[src/rtl/pic_exec_ctrl.sv]
// PIC16C5x instruction-cycle sequencer and decoder.
// Runs the Q1-Q4 cycle, drives the ALU and issues write-back and PC strobes.
package pic_pkg;
  localparam int DATA_WIDTH = 8;
  localparam int ALU_FUNC_WIDTH = 4;
  localparam int BIT_SEL_WIDTH = 3;

  typedef enum logic [ALU_FUNC_WIDTH-1:0] {
    ALU_ADDWF, ALU_SUBWF, ALU_ANDWF, ALU_IORWF,
    ALU_XORWF, ALU_COMF, ALU_INCF, ALU_DECF,
    ALU_RRF, ALU_RLF, ALU_SWAPF, ALU_BCF,
    ALU_BSF, ALU_IORLW, ALU_ANDLW, ALU_IDLE
  } aluFunc_t;

  typedef enum logic [2:0] {
    WB_ALU, WB_W, WB_F, WB_ZERO, WB_LIT, WB_XORL
  } wbSel_t;

  typedef enum logic [1:0] {Q1, Q2, Q3, Q4} qPhase_t;

  typedef struct packed {
    aluFunc_t aluFunc;
    wbSel_t   wbSel;
    logic     wDest;
    logic     fDest;
    logic     zUpd;
    logic     skipZ;
    logic     skipClr;
    logic     skipSet;
    logic     isGoto;
    logic     isCall;
    logic     isRet;
  } dec_t;

  localparam dec_t DEC_NOP = '{
    ALU_IDLE, WB_ALU, 1'b0, 1'b0, 1'b0, 1'b0,
    1'b0, 1'b0, 1'b0, 1'b0, 1'b0
  };
endpackage

module pic_exec_ctrl
  import pic_pkg::*;
(
  input  logic                      clk,
  input  logic                      rst_n,
  input  logic [11:0]               instIn,
  input  logic [DATA_WIDTH-1:0]     wIn,
  input  logic [DATA_WIDTH-1:0]     fIn,
  input  logic [DATA_WIDTH-1:0]     aluResultIn,
  output logic [ALU_FUNC_WIDTH-1:0] aluFuncOut,
  output logic [BIT_SEL_WIDTH-1:0]  bitSelOut,
  output logic [7:0]                litOut,
  output logic [4:0]                fAddrOut,
  output logic [DATA_WIDTH-1:0]     wbDataOut,
  output logic                      wWrEn,
  output logic                      fWrEn,
  output logic                      zWrEn,
  output logic                      zOut,
  output logic [1:0]                qPhaseOut,
  output logic                      pcIncOut,
  output logic                      pcLoadOut,
  output logic                      pcSrcOut,
  output logic [8:0]                pcLoadVal,
  output logic                      pushOut,
  output logic                      popOut
);

  qPhase_t q, qNext;
  dec_t dec, decNext;
  logic [8:0] irArg;
  logic [11:0] instNext;
  logic flush, flushPend;
  logic [7:0] wbData;
  logic skip, branch, d;

  always_ff @(posedge clk) begin
    if (!rst_n) q <= Q1;
    else q <= qNext;
  end

  always_comb begin
    qNext = q;
    unique case (q)
      Q1: qNext = Q2;
      Q2: qNext = Q3;
      Q3: qNext = Q4;
      Q4: qNext = Q1;
      default: qNext = Q1;
    endcase
  end

  // A pending skip/branch replaces the fetched word with NOP.
  assign instNext = flushPend ? 12'h000 : instIn;
  assign d = instNext[5];

  always_comb begin
    decNext = DEC_NOP;
    unique case (1'b1)
      instNext[11:5] == 7'b0000001: begin
        decNext.fDest = 1'b1;
        decNext.wbSel = WB_W;
      end
      instNext == 12'h040: begin
        decNext.wDest = 1'b1;
        decNext.wbSel = WB_ZERO;
        decNext.zUpd = 1'b1;
      end
      instNext[11:5] == 7'b0000011: begin
        decNext.fDest = 1'b1;
        decNext.wbSel = WB_ZERO;
        decNext.zUpd = 1'b1;
      end
      instNext[11:10] == 2'b00 && instNext[9:7] != 3'b000: begin
        decNext.wDest = ~d;
        decNext.fDest = d;
        decNext.zUpd = 1'b1;
        case (instNext[9:6])
          4'b0010: decNext.aluFunc = ALU_SUBWF;
          4'b0011: decNext.aluFunc = ALU_DECF;
          4'b0100: decNext.aluFunc = ALU_IORWF;
          4'b0101: decNext.aluFunc = ALU_ANDWF;
          4'b0110: decNext.aluFunc = ALU_XORWF;
          4'b0111: decNext.aluFunc = ALU_ADDWF;
          4'b1000: decNext.wbSel = WB_F;
          4'b1001: decNext.aluFunc = ALU_COMF;
          4'b1010: decNext.aluFunc = ALU_INCF;
          4'b1011: begin
            decNext.aluFunc = ALU_DECF;
            decNext.zUpd = 1'b0;
            decNext.skipZ = 1'b1;
          end
          4'b1100: begin
            decNext.aluFunc = ALU_RRF;
            decNext.zUpd = 1'b0;
          end
          4'b1101: begin
            decNext.aluFunc = ALU_RLF;
            decNext.zUpd = 1'b0;
          end
          4'b1110: begin
            decNext.aluFunc = ALU_SWAPF;
            decNext.zUpd = 1'b0;
          end
          default: begin
            decNext.aluFunc = ALU_INCF;
            decNext.zUpd = 1'b0;
            decNext.skipZ = 1'b1;
          end
        endcase
      end
      instNext[11:10] == 2'b01: begin
        case (instNext[9:8])
          2'b00: begin
            decNext.aluFunc = ALU_BCF;
            decNext.fDest = 1'b1;
          end
          2'b01: begin
            decNext.aluFunc = ALU_BSF;
            decNext.fDest = 1'b1;
          end
          2'b10: decNext.skipClr = 1'b1;
          default: decNext.skipSet = 1'b1;
        endcase
      end
      instNext[11:8] == 4'h8: begin
        decNext.isRet = 1'b1;
        decNext.wDest = 1'b1;
        decNext.wbSel = WB_LIT;
      end
      instNext[11:8] == 4'h9: decNext.isCall = 1'b1;
      instNext[11:9] == 3'b101: decNext.isGoto = 1'b1;
      instNext[11:8] == 4'hC: begin
        decNext.wDest = 1'b1;
        decNext.wbSel = WB_LIT;
      end
      instNext[11:8] == 4'hD: begin
        decNext.aluFunc = ALU_IORLW;
        decNext.wDest = 1'b1;
        decNext.zUpd = 1'b1;
      end
      instNext[11:8] == 4'hE: begin
        decNext.aluFunc = ALU_ANDLW;
        decNext.wDest = 1'b1;
        decNext.zUpd = 1'b1;
      end
      instNext[11:8] == 4'hF: begin
        decNext.wDest = 1'b1;
        decNext.wbSel = WB_XORL;
        decNext.zUpd = 1'b1;
      end
      default: decNext = DEC_NOP;
    endcase
  end

  always_comb begin
    wbData = aluResultIn;
    unique case (dec.wbSel)
      WB_W:    wbData = wIn;
      WB_F:    wbData = fIn;
      WB_ZERO: wbData = 8'h00;
      WB_LIT:  wbData = irArg[7:0];
      WB_XORL: wbData = irArg[7:0] ^ wIn;
      default: wbData = aluResultIn;
    endcase
  end

  assign skip = ~flush & (
    (dec.skipZ & (aluResultIn == 8'h00)) |
    (dec.skipClr & ~fIn[irArg[7:5]]) |
    (dec.skipSet & fIn[irArg[7:5]]));
  assign branch = ~flush & (dec.isGoto | dec.isCall | dec.isRet);

  always_ff @(posedge clk) begin
    if (!rst_n) begin
      dec <= DEC_NOP;
      irArg <= '0;
      flush <= 1'b0;
      flushPend <= 1'b0;
      wbDataOut <= '0;
      zOut <= 1'b0;
      {wWrEn, fWrEn, zWrEn} <= '0;
      {pcIncOut, pcLoadOut, pushOut, popOut} <= '0;
    end else begin
      {wWrEn, fWrEn, zWrEn} <= '0;
      {pcIncOut, pcLoadOut, pushOut, popOut} <= '0;
      if (q == Q3) begin
        wbDataOut <= wbData;
        zOut <= (wbData == 8'h00);
        flushPend <= skip | branch;
        wWrEn <= dec.wDest & ~flush;
        fWrEn <= dec.fDest & ~flush;
        zWrEn <= dec.zUpd & ~flush;
        pcLoadOut <= branch;
        pcIncOut <= ~branch;
        pushOut <= dec.isCall & ~flush;
        popOut <= dec.isRet & ~flush;
      end
      if (q == Q4) begin
        dec <= decNext;
        irArg <= instNext[8:0];
        flush <= flushPend;
        flushPend <= 1'b0;
      end
    end
  end

  assign qPhaseOut = q;
  assign aluFuncOut = dec.aluFunc;
  assign bitSelOut = irArg[7:5];
  assign litOut = irArg[7:0];
  assign fAddrOut = irArg[4:0];
  assign pcSrcOut = dec.isRet;

  always_comb begin
    pcLoadVal = 9'h000;
    unique case (1'b1)
      dec.isGoto: pcLoadVal = irArg;
      dec.isCall: pcLoadVal = {1'b0, irArg[7:0]};
      default:    pcLoadVal = 9'h000;
    endcase
  end

endmodule

[config.mk]
export PLATFORM = ihp-sg13g2
export DESIGN_NAME = pic_exec_ctrl
export DESIGN_NICKNAME = d
export VERILOG_FILES = /design/src/rtl/pic_exec_ctrl.sv
export SDC_FILE = /design/constraint.sdc
export NUM_CORES = 1
export LEC_CHECK = 0
export BUFFER_PORTS_ARGS = -buffer_cell sg13g2_buf_4
export CAP_MARGIN = 20
export CORE_MARGIN = 22
export CORE_UTILIZATION = 48
export DETAILED_ROUTE_END_ITERATION = 6
export PLACE_DENSITY = 0.74
export SKIP_CTS_REPAIR_TIMING = 1
export SLEW_MARGIN = 30
export SYNTH_ARGS = -nofsm -noshare
export SYNTH_HDL_FRONTEND = slang
export SYNTH_SLANG_ARGS = --single-unit
[constraint.sdc]
create_clock -name clk -period 1.28 [get_ports clk]
set_input_delay 0.064 -clock clk [delete_from_list [all_inputs] [get_ports clk]]
set_output_delay 0.064 -clock clk [all_outputs]
set_load 0.01 [all_outputs]
==> summary.md, run 1 <==
| Metric | Value |
|---|---|
| Core area | approximately 11000 sq um |
| Wire per inst | 23.68 um |
| # setup viols final | 0 |
| First-pass GRT wire length | around 19000 um |
| Max layer used | Metal5 |
| Cells along the critical path | buf_8, buf_1, a221oi_1, and4_1, a22oi_1, nor2_1 |
| Pin count of the biggest net entering global routing | 9 |
| DR vias/cell | 5.552 |
| Layout Cells excl Fill | approximately 500 |
| Portion of total power attributed to combinational logic | roughly an eighth |
| Initial antenna violation count | 0 |
| Synth cell count leaders | 45 x dfrbpq_1, 44 x nand2_1, 36 x nor2_1 |
| Leak | 270.5 nW |
| Max-slew headroom | between 80 and 90% |
| Reg power frac | approximately two thirds |
| DIE HEIGHT | between 100 and 150 um |
| Final WL | approximately 12000 um |
| Critical Path End Type | flop |
| F_max | 0.8500 GHz |
| CP bufs+invs | 2 |
| Antenna-violating nets left | 0 |
| Max Cap Viol | 0 |
| Unrepaired setup endpoints after global routing | false |
| CP startpoint kind | flop |
| Starting density of the core | 49.74% |
| Post-synth top area share | 41.32% |
| GR Util All Layers | around 7.6% |
| Worst path depth | 6 |
| # DRC | 0 |
| TNS Setup | 0 ns |
| Hold Path Class | input port to flop |
| Inst Count DP | 500 |
| Metal3 Wirelength | ~5100 um |
| CP delay by family, top | compound AO/OA/AOI/OAI gates |
| Number of max-fanout violations in the final report | 0 |
| Placement row count | 27 |
| Slew @ Worst Pin | approximately 0.33 ns |
| Clock Power Share | between 20% and 30% |
| IO buf count | between 80 and 90 |
| Distinct cells, synth | 28 |
| Max-slew violations | 0 |
| Power Internal | between 2 and 2.5 mW |
| # IOs | 86 |
| Via count | about 2.8k |
| Synthesized flop and latch total | 45 |
| DR iter-0 viols | 166 |
| Status | finished clean |
| Crit Path Class | flop to flop |
| CTS Root Cell | buf_4 |
| Crit path DAT | ~1.3 ns |
| Crit Path Max Fanout | 8 |
| WP data required | between 1 and 1.5 ns |
| Cell Area, Synth | about 5300 sq um |
| Metal4 WL post-DR | approximately 520 um |
| Worst setup margin | 0.1035 ns |
| Die W | roughly 150 um |
| Top post-synthesis cells by area | dfrbpq_1 41%, nand2_1 6.0%, a21oi_1 5.4%, nor2_1 4.9%, o21ai_1 4.6% |
| Place WS | roughly 0.062 ns |
| Fraction of layout instances using a drive strength above 1 | 20.27% |
| Pwr per Cell Area | roughly 400 nW/um^2 |
| Vias in the first global route | between 2k and 3k |
| Seq/Total Area, Yosys | 41.32% |
| Post-DP HPWL | 10130 um |
| Final Cycle Share | between 90% and 100% |
| Final Hold Fails | 0 |
| Final min period | around 1.2 ns |
| Die ar. | around 22000 sq um |
| Synth Area per Inst | between 10 and 15 sq um |
| Clock transition at path regs | 0.05 ns |
| Most common cell in the netlist | dfrbpq_1 |
| Switching share of power | 17.62% |
| Clock Latency Late Sink | between 0.2 and 0.25 ns |
| Cell count after synthesis | approximately 370 |
| Worst stage delay on the critical path | 0.25 ns |
| Post-layout net count | 550 |
| H-Tree Depth | 3 |
| Yosys warns | 1 |
| Routability cong. | approximately 0.52 |
| Switching power | about 500 uW |
| Worst path slowest cell | dfrbpq_1 |
| Most used DFF post-synth | dfrbpq_1 |
| Maximum clock path buffer count | 2 |
| Peak supply drop | 3961 uV |
| Hold Path Depth | 3 |
| P&R area growth vs syn | 30.57% |
| Post-synth top area cell | dfrbpq_1 |
| Overflow after GRT | 0 |
| Fin Clk Skew | about 0.0090 ns |
| DRT Metal2 WL | ~6500 um |
| CTS tree | built |
| CTS sink count | between 40 and 50 |
| TritonCTS Buffers | 9 |
| Antenna diodes | 0 |
| Worst R2R Path Depth | 6 |
| Drt pass-1 iters | 4 |
| Tap cells | 0 |
cell usage in the layout (no fill, tap or decap), types with 14 or more instances in the layout:
master and n:
and2_1 24, buf_4 96, buf_1 32, tiehi 45
a21oi_1 32, inv_1 14, nor2_1 36, nor3_1 18
o21ai_1 27, dfrbpq_1 43, nand2b_1 16, nor2b_1 14
nand2_1 44
flip-flops by register name (all words and copies together) (netlist names):
signal / count
wbDataOut: 8
aluFuncOut: 4
wWrEn: 1
pcLoadOut: 1
zWrEn: 1
zOut: 1
dec: 11
flush: 1
pcIncOut: 1
qPhaseOut: 2
fWrEn: 1
popOut: 1
pushOut: 1
flushPend: 1
irArg: 9
pcSrcOut: 1
power groups by stage:
stage	logic [mW]	clock network (mW)	registers [mW]
after CTS	0.347	0.597	1.94
after floorplan	0.181	0	1.96
after global placement	0.344	0	1.97
after global routing	0.385	0.649	1.94
final	0.351	0.573	1.94
after detailed placement	0.346	0	1.97
cell type report:
cell class,instances,area [sq um]
Timing Repair Buffer,125,1571
Fill cell,608,3761
Tie cell,45,326.6
Clock inverter,3,16.33
Multi-Input combinational cell,275,2654
Sequential cell,45,2208
Inverter,11,59.88
Clock buffer,9,130.6
logic make-up (layout without fill, tap and decap cells):
| family | count (synthesis) | count (layout) | share of synthesized area, % |
|---|---|---|---|
| compound gates | 77 | 77 | 14.31 |
| xor+xnor | 2 | 2 | 0.5441 |
| buf+inv | 53 | 148 | 8.807 |
| flops | 45 | 45 | 41.32 |
| mux | 13 | 13 | 5.169 |
| other cells | 1 | 45 | 0.1360 |
| simple gates | 183 | 183 | 29.72 |
routing by layer:
layer / GRT usage, % / up-vias
Metal2: 19.71 / 1230
Metal5: 0 / -
Metal1: - / 1533
Metal4: 0.2945 / 2
Metal3: 11.34 / 83
through the flow:
stage	power (mW)	hold slack, ns	util, %	instance area [sq um]
after floorplan	2.145	0.1511	-	5655
after global placement	2.310	0.2500	63.37	6799
after detailed placement	2.314	0.2499	63.37	6799
after CTS	2.886	0.002504	64.74	6946
after global routing	2.977	0.009407	64.94	6967
final	2.867	0.02330	64.94	6967
worst register-to-register path: stages (launching register included):
cell,delay (ns)
dfrbpq_1,0.25
buf_8,0.12
buf_1,0.12
a221oi_1,0.24
and4_1,0.21
a22oi_1,0.07
nor2_1,0.06
path summary, 6_finish.rpt:
kind,startpoint,end,slack (ns)
worst max-delay path,dec[11]$_SDFFE_PN0P_,zOut$_SDFFE_PN0P_,0.10
worst min-delay path,instIn[2],irArg[2]$_SDFFE_PN0P_,0.02
worst max register to register,dec[11]$_SDFFE_PN0P_,zOut$_SDFFE_PN0P_,0.10
worst min register to register,dec[8]$_SDFFE_PN0P_,wWrEn$_SDFF_PN0_,0.27
No activity file was read; power rests on OpenSTA's default activity.
==> run 2: changes to the inputs <==
- RECOVER_POWER: not set -> 100
==> run 2 against run 1 <==
  * Critical path depth stayed put
  * Non-clock buffer count stayed put
  * Maximum frequency is 0.61% lower
  * Largest power group unchanged
==> summary.md, run 2 (synthesis gave the netlist of run 1 again) <==
| Metric | Value |
|---|---|
| Design area | 6837 sq um (-1.9%) |
| Max-slew violations | 0 (unchanged) |
| Leak | 268.6 nW (-0.70%) |
| Number of max-fanout violations in the final report | 0 (unchanged) |
| Metal3 Wirelength | 5067 um (-0.12%) |
| # IOs | 86 (unchanged) |
| Metal4 WL post-DR | 457 um (-12%) |
| Biggest regs | dec: 11 flops, irArg: 9 flops, wbDataOut: 8 flops |
| Fin Clk Skew | 0.009784 ns (+0.0008319 ns) |
| Tap cells | 0 (unchanged) |
| Crit Path Class | flop to flop |
| Maximum clock path buffer count | 2 (unchanged) |
| Routability cong. | 0.5183 (unchanged) |
| Drt pass-1 iters | 4 (unchanged) |
| Hold Path Class | input port to flop |
| Placement row count | 27 (unchanged) |
| Wire per inst | 23.79 um (+0.44%) |
| Via count | 2850 (+0.070%) |
| Post-DP Area | 6799 sq um (unchanged) |
| Filler cell count | 619 (+1.8%) |
| Starting density of the core | 49.74% (unchanged) |
| GR Util All Layers | 7.569% (unchanged) |
| CTS Root Cell | buf_4 |
| Final WL | 12200 um (+0.44%) |
| Top reg by flops | dec |
| Pwr per Cell Area | 417.9 nW/um^2 (+1.6%) |
| Fraction of layout instances using a drive strength above 1 | 10.53% (-9.7 points) |
| # setup viols final | 0 (unchanged) |
| DRT Metal2 WL | 6677 um (+2.0%) |
| First-pass GRT wire length | 18810 um (unchanged) |
| Clock Power Share | 20.2% (+0.2 points) |
| Critical Path End Type | flop |
| Max-slew headroom | 86.90% (+0.23 points) |
| F_max | 0.8448 GHz (-0.61%) |
| CP bufs+invs | 1 (-1) |
| Max Cap Viol | 0 (unchanged) |
| Reg power frac | 67.9% (about the same) |
| Peak supply drop | 3860 uV (-2.5%) |
| Unrepaired setup endpoints after global routing | false |
| P&R area growth vs syn | 28.12% |
| Slew @ Worst Pin | 0.3285 ns (-0.005650 ns) |
| Antenna diodes | 0 (unchanged) |
| DIE HEIGHT | 149.4 um (unchanged) |
| # DRC | 0 (unchanged) |
| Total chip power | 2.857 mW (-0.33%) |
| Commonest non-fill, non-tap cell in the layout | buf_1 |
| Cells along the critical path | buf_2, mux2_1, a221oi_1, and4_1, a22oi_1, nor2_1 |
| CP startpoint kind | flop |
| Worst stage delay on the critical path | 0.23 ns (-0.02 ns) |
| H-Tree Depth | 3 (unchanged) |
| IO buf count | 85 (unchanged) |
| CTS tree | built |
| TritonCTS Buffers | 9 (unchanged) |
| Antenna-violating nets left | 0 (unchanged) |
| Crit Path Max Fanout | 8 (unchanged) |
| Final min period | 1.184 ns (+0.007240 ns) |
| Initial antenna violation count | 0 (unchanged) |
| CTS sink count | 45 (unchanged) |
| Switching power | 508.2 uW (+0.60%) |
| Footprint of the multi-input gates | 2654 sq um (unchanged) |
| Most frequent cells in the layout | 50 x buf_1, 46 x buf_4, 45 x tiehi |
| Crit path DAT | 1.30 ns (about the same) |
| DR iter-0 viols | 168 (+1.2%) |
| TNS Setup | 0 ns (unchanged) |
| Clock transition at path regs | 0.05 ns (about the same) |
| Largest register FFs | 11 (unchanged) |
| Worst path slowest cell | dfrbpq_2 |
| Reg area | 2208 sq um (unchanged) |
| CP delay by family, top | compound AO/OA/AOI/OAI gates |
| DR vias/cell | 5.556 (about the same) |
| Final Hold Fails | 0 (unchanged) |
| Clock Latency Late Sink | 0.23 ns (about the same) |
| Portion of total power attributed to combinational logic | 11.8% (-0.5 points) |
| Switching share of power | 17.79% (+0.16 points) |
| Die W | 149.4 um (unchanged) |
| Power Internal | 2.349 mW (-0.53%) |
| Overflow after GRT | 0 (unchanged) |
| Vias in the first global route | 2845 (unchanged) |
| Final Cycle Share | 92.48% (+0.57 points) |
| Post-layout net count | 550 (unchanged) |
| Post-DP HPWL | 10130 um (unchanged) |
| Die ar. | 22330 sq um (unchanged) |
| Core area | 10730 sq um (unchanged) |
| Status | finished clean |
| Pin count of the biggest net entering global routing | 9 (unchanged) |
| WP data required | 1.39 ns (about the same) |
run 2: area by class of cell:
class | count | share of cell area (%)
clock inverters | 3 | 0.2389
inverters | 11 | 0.8758
flip-flops and latches | 45 | 32.30
repair buffers | 125 | 21.07
tie cells | 45 | 4.777
multi-input cells | 275 | 38.83
clock buffers | 9 | 1.911
run 2: worst reg2reg max path, delay by kind of cell (launching register included):
kind / cells / stage delay [ns]
mux: 1 / 0.16
flops: 1 / 0.23
simple gates: 2 / 0.28
compound gates: 2 / 0.28
buf+inv: 1 / 0.11
run 2: power groups by stage:
stage / combinational (mW) / sequential, mW / clock, mW
after floorplan: 0.181 / 1.96 / 0
after global placement: 0.344 / 1.97 / 0
after detailed placement: 0.346 / 1.97 / 0
after CTS: 0.347 / 1.94 / 0.597
after global routing: 0.373 / 1.94 / 0.649
final: 0.338 / 1.94 / 0.579
run 2: worst paths after layout:
kind | slack (ns) | cells past startpoint | endpoint | start
worst max register to register | 0.1 | 6 | zOut$_SDFFE_PN0P_ | dec[10]$_SDFFE_PN0P_
worst min-delay path | 0.02 | 3 | irArg[2]$_SDFFE_PN0P_ | instIn[2]
worst max-delay path | 0.1 | 6 | zOut$_SDFFE_PN0P_ | dec[10]$_SDFFE_PN0P_
worst min register to register | 0.27 | 1 | wWrEn$_SDFF_PN0_ | dec[8]$_SDFFE_PN0P_
run 2: layer usage:
metal	part of all wire [%]	global-route usage (%)
Metal2	55	19.71
Metal5	0	0
Metal4	3.7	0.2945
Metal3	42	11.34
run 2: through the flow:
step | utilization [%] | instances | hold WS, ns | setup slack, ns
after floorplan | - | 418 | 0.1511 | 0.1973
after global placement | 63.37 | 500 | 0.2500 | 0.09193
after detailed placement | 63.37 | 500 | 0.2499 | 0.06202
after CTS | 64.74 | 512 | 0.002504 | 0.04108
after global routing | 63.72 | 513 | 0.009407 | 0.01905
final | 63.72 | 513 | 0.01940 | 0.09624
==> run 3: changes to the inputs <==
- CORE_MARGIN: 22 -> not set
==> run 3 against run 2 <==
  * Utilization rose by 0.51 points
  * Total power is essentially flat
  * Cell count up 0.58%
  * Critical path depth rose by 1
  * Sequential power about the same
==> summary.md, run 3 (synthesis gave the netlist of run 1 again) <==
| Metric | Value |
|---|---|
| Overflow after GRT | 0 (unchanged) |
| Critical Path End Type | flop |
| Crit Path Max Fanout | 7 (-1) |
| DR iter-0 viols | 202 (+20%) |
| Slew @ Worst Pin | 0.3403 ns (+0.01180 ns) |
| F_max | 0.8059 GHz (-4.6%) |
| H-Tree Depth | 3 (unchanged) |
| Die ar. | 19720 sq um (-12%) |
| Final Cycle Share | 96.94% (+4.5 points) |
| CTS Root Cell | buf_4 |
| TritonCTS Buffers | 9 (unchanged) |
| Clock transition at path regs | 0.05 ns (about the same) |
| Worst Setup EP | zOut$_SDFFE_PN0P_ |
| DIE HEIGHT | 140.4 um (-6.0%) |
| Maximum clock path buffer count | 2 (unchanged) |
| CTS tree | built |
| Status | finished clean |
| Routability cong. | 0.5006 (-3.4%) |
| Pwr per Cell Area | 414.4 nW/um^2 (-0.83%) |
| Post-layout net count | 553 (+0.55%) |
| Placement row count | 27 (unchanged) |
| P&R area growth vs syn | 29.14% |
| Post-DP HPWL | 9647 um (-4.8%) |
| Biggest regs | dec: 11 flops, irArg: 9 flops, wbDataOut: 8 flops |
| FF-to-FF Start | dec[9]$_SDFFE_PN0P_ |
| CTS sink count | 45 (unchanged) |
| Largest register FFs | 11 (unchanged) |
| GR Util All Layers | 8.353% (+0.78 points) |
| Flop-to-flop setup slack | 0.04 ns (-0.06 ns) |
| # IOs | 86 (unchanged) |
| Final min period | 1.241 ns (+0.05711 ns) |
| Crit Path Class | flop to flop |
| TNS Setup | 0 ns (unchanged) |
| R2R Path End | zOut$_SDFFE_PN0P_ |
| Vias in the first global route | 2871 (+0.91%) |
| IO buf count | 85 (unchanged) |
| CP startpoint kind | flop |
| Most frequent cells in the layout | 46 x buf_4, 46 x buf_1, 45 x tiehi |
| Drt pass-1 iters | 4 (unchanged) |
| Number of max-fanout violations in the final report | 0 (unchanged) |
| Wire per inst | 22.88 um (-3.8%) |
| Final WL | 11800 um (-3.3%) |
| Core area | 10730 sq um (unchanged) |
| Final Hold Fails | 0 (unchanged) |
| Clock Latency Late Sink | 0.23 ns (about the same) |
| # DRC | 0 (unchanged) |
| Worst R2R Path Depth | 7 (+1) |
| Antenna diodes | 0 (unchanged) |
| Pin count of the biggest net entering global routing | 9 (unchanged) |
| Max-slew violations | 0 (unchanged) |
| Crit path launch | dec[9]$_SDFFE_PN0P_ |
| WP data required | 1.38 ns (about the same) |
| Design area | 6891 sq um (+0.80%) |
| Via count | 2923 (+2.6%) |
| Tap cells | 0 (unchanged) |
| Antenna-violating nets left | 0 (unchanged) |
| Util after Layout | 64.23% (+0.51 points) |
| Top reg by flops | dec |
| First-pass GRT wire length | 18730 um (-0.46%) |
| Hold Path Class | input port to flop |
| Die W | 140.4 um (-6.0%) |
| Post-DP Area | 6773 sq um (-0.37%) |
| Peak supply drop | 4380 uV (+13%) |
| # setup viols final | 0 (unchanged) |
| Initial antenna violation count | 0 (unchanged) |
| Total chip power | 2.856 mW (about the same) |
| Crit path DAT | 1.34 ns (+0.04 ns) |
| Max Cap Viol | 0 (unchanged) |
| Max-slew headroom | 86.43% (-0.47 points) |
| Fraction of layout instances using a drive strength above 1 | 10.66% (+0.13 points) |
| Starting density of the core | 49.74% (unchanged) |
| Leak | 267.8 nW (-0.31%) |
| DR vias/cell | 5.665 (+2.0%) |
| Fin Clk Skew | 0.006683 ns (-0.003101 ns) |
[run 3: worst min-delay path by stage]
stage / end / depth (start not counted) / from
6_report: irArg[0]$_SDFFE_PN0P_ / 3 / instIn[0]
5_1_grt: irArg[0]$_SDFFE_PN0P_ / 3 / instIn[0]
4_1_cts: dec[6]$_SDFFE_PN0P_ / 3 / rst_n
3_5_place_dp: aluFuncOut[3]$_SDFFE_PN1P_ / 2 / rst_n
3_3_place_gp: aluFuncOut[2]$_SDFFE_PN1P_ / 2 / rst_n
2_1_floorplan: dec[6]$_SDFFE_PN0P_ / 2 / rst_n
[run 3: through the flow]
| step | hold slack, ns | cells | setup slack, ns |
|---|---|---|---|
| floorplan | 0.1511 | 418 | 0.1973 |
| global placement | 0.2512 | 501 | 0.07530 |
| detailed placement | 0.2536 | 501 | 0.008101 |
| CTS | 0.002144 | 513 | -0.01335 |
| global route | 0.01072 | 516 | -0.03387 |
| finish | 0.02273 | 516 | 0.03912 |
[run 3: final cells by class]
cell class	count	area [sq um]
fill	595	3837
tie	45	326.6
clock buffer	9	130.6
timing repair buffer	128	1493
clock inverter	3	16.33
multi-input combinational	275	2658
inverter	11	59.88
sequential	45	2206
[run 3: power breakdown]
part	switching [mW]	internal [mW]
logic	0.177	0.162
clock network	0.310	0.266
registers	0.0186	1.92
[run 3: worst max-delay path, stage by stage (launching register included)]
cell and delay, ns:
dfrbpq_1 0.26, buf_2 0.14, and2_1 0.09, o21ai_1 0.06, a221oi_1 0.21, and4_1 0.22
a22oi_1 0.06, nor2_1 0.07
[run 3: metal layers]
metal / vias to the layer above / routed length, um / global-route usage (%)
Metal1: 1537 / - / -
Metal2: 1304 / 6490 / 22.32
Metal4: 0 / 391 / 0
Metal5: - / 0 / 0
Metal3: 82 / 4923 / 12.30
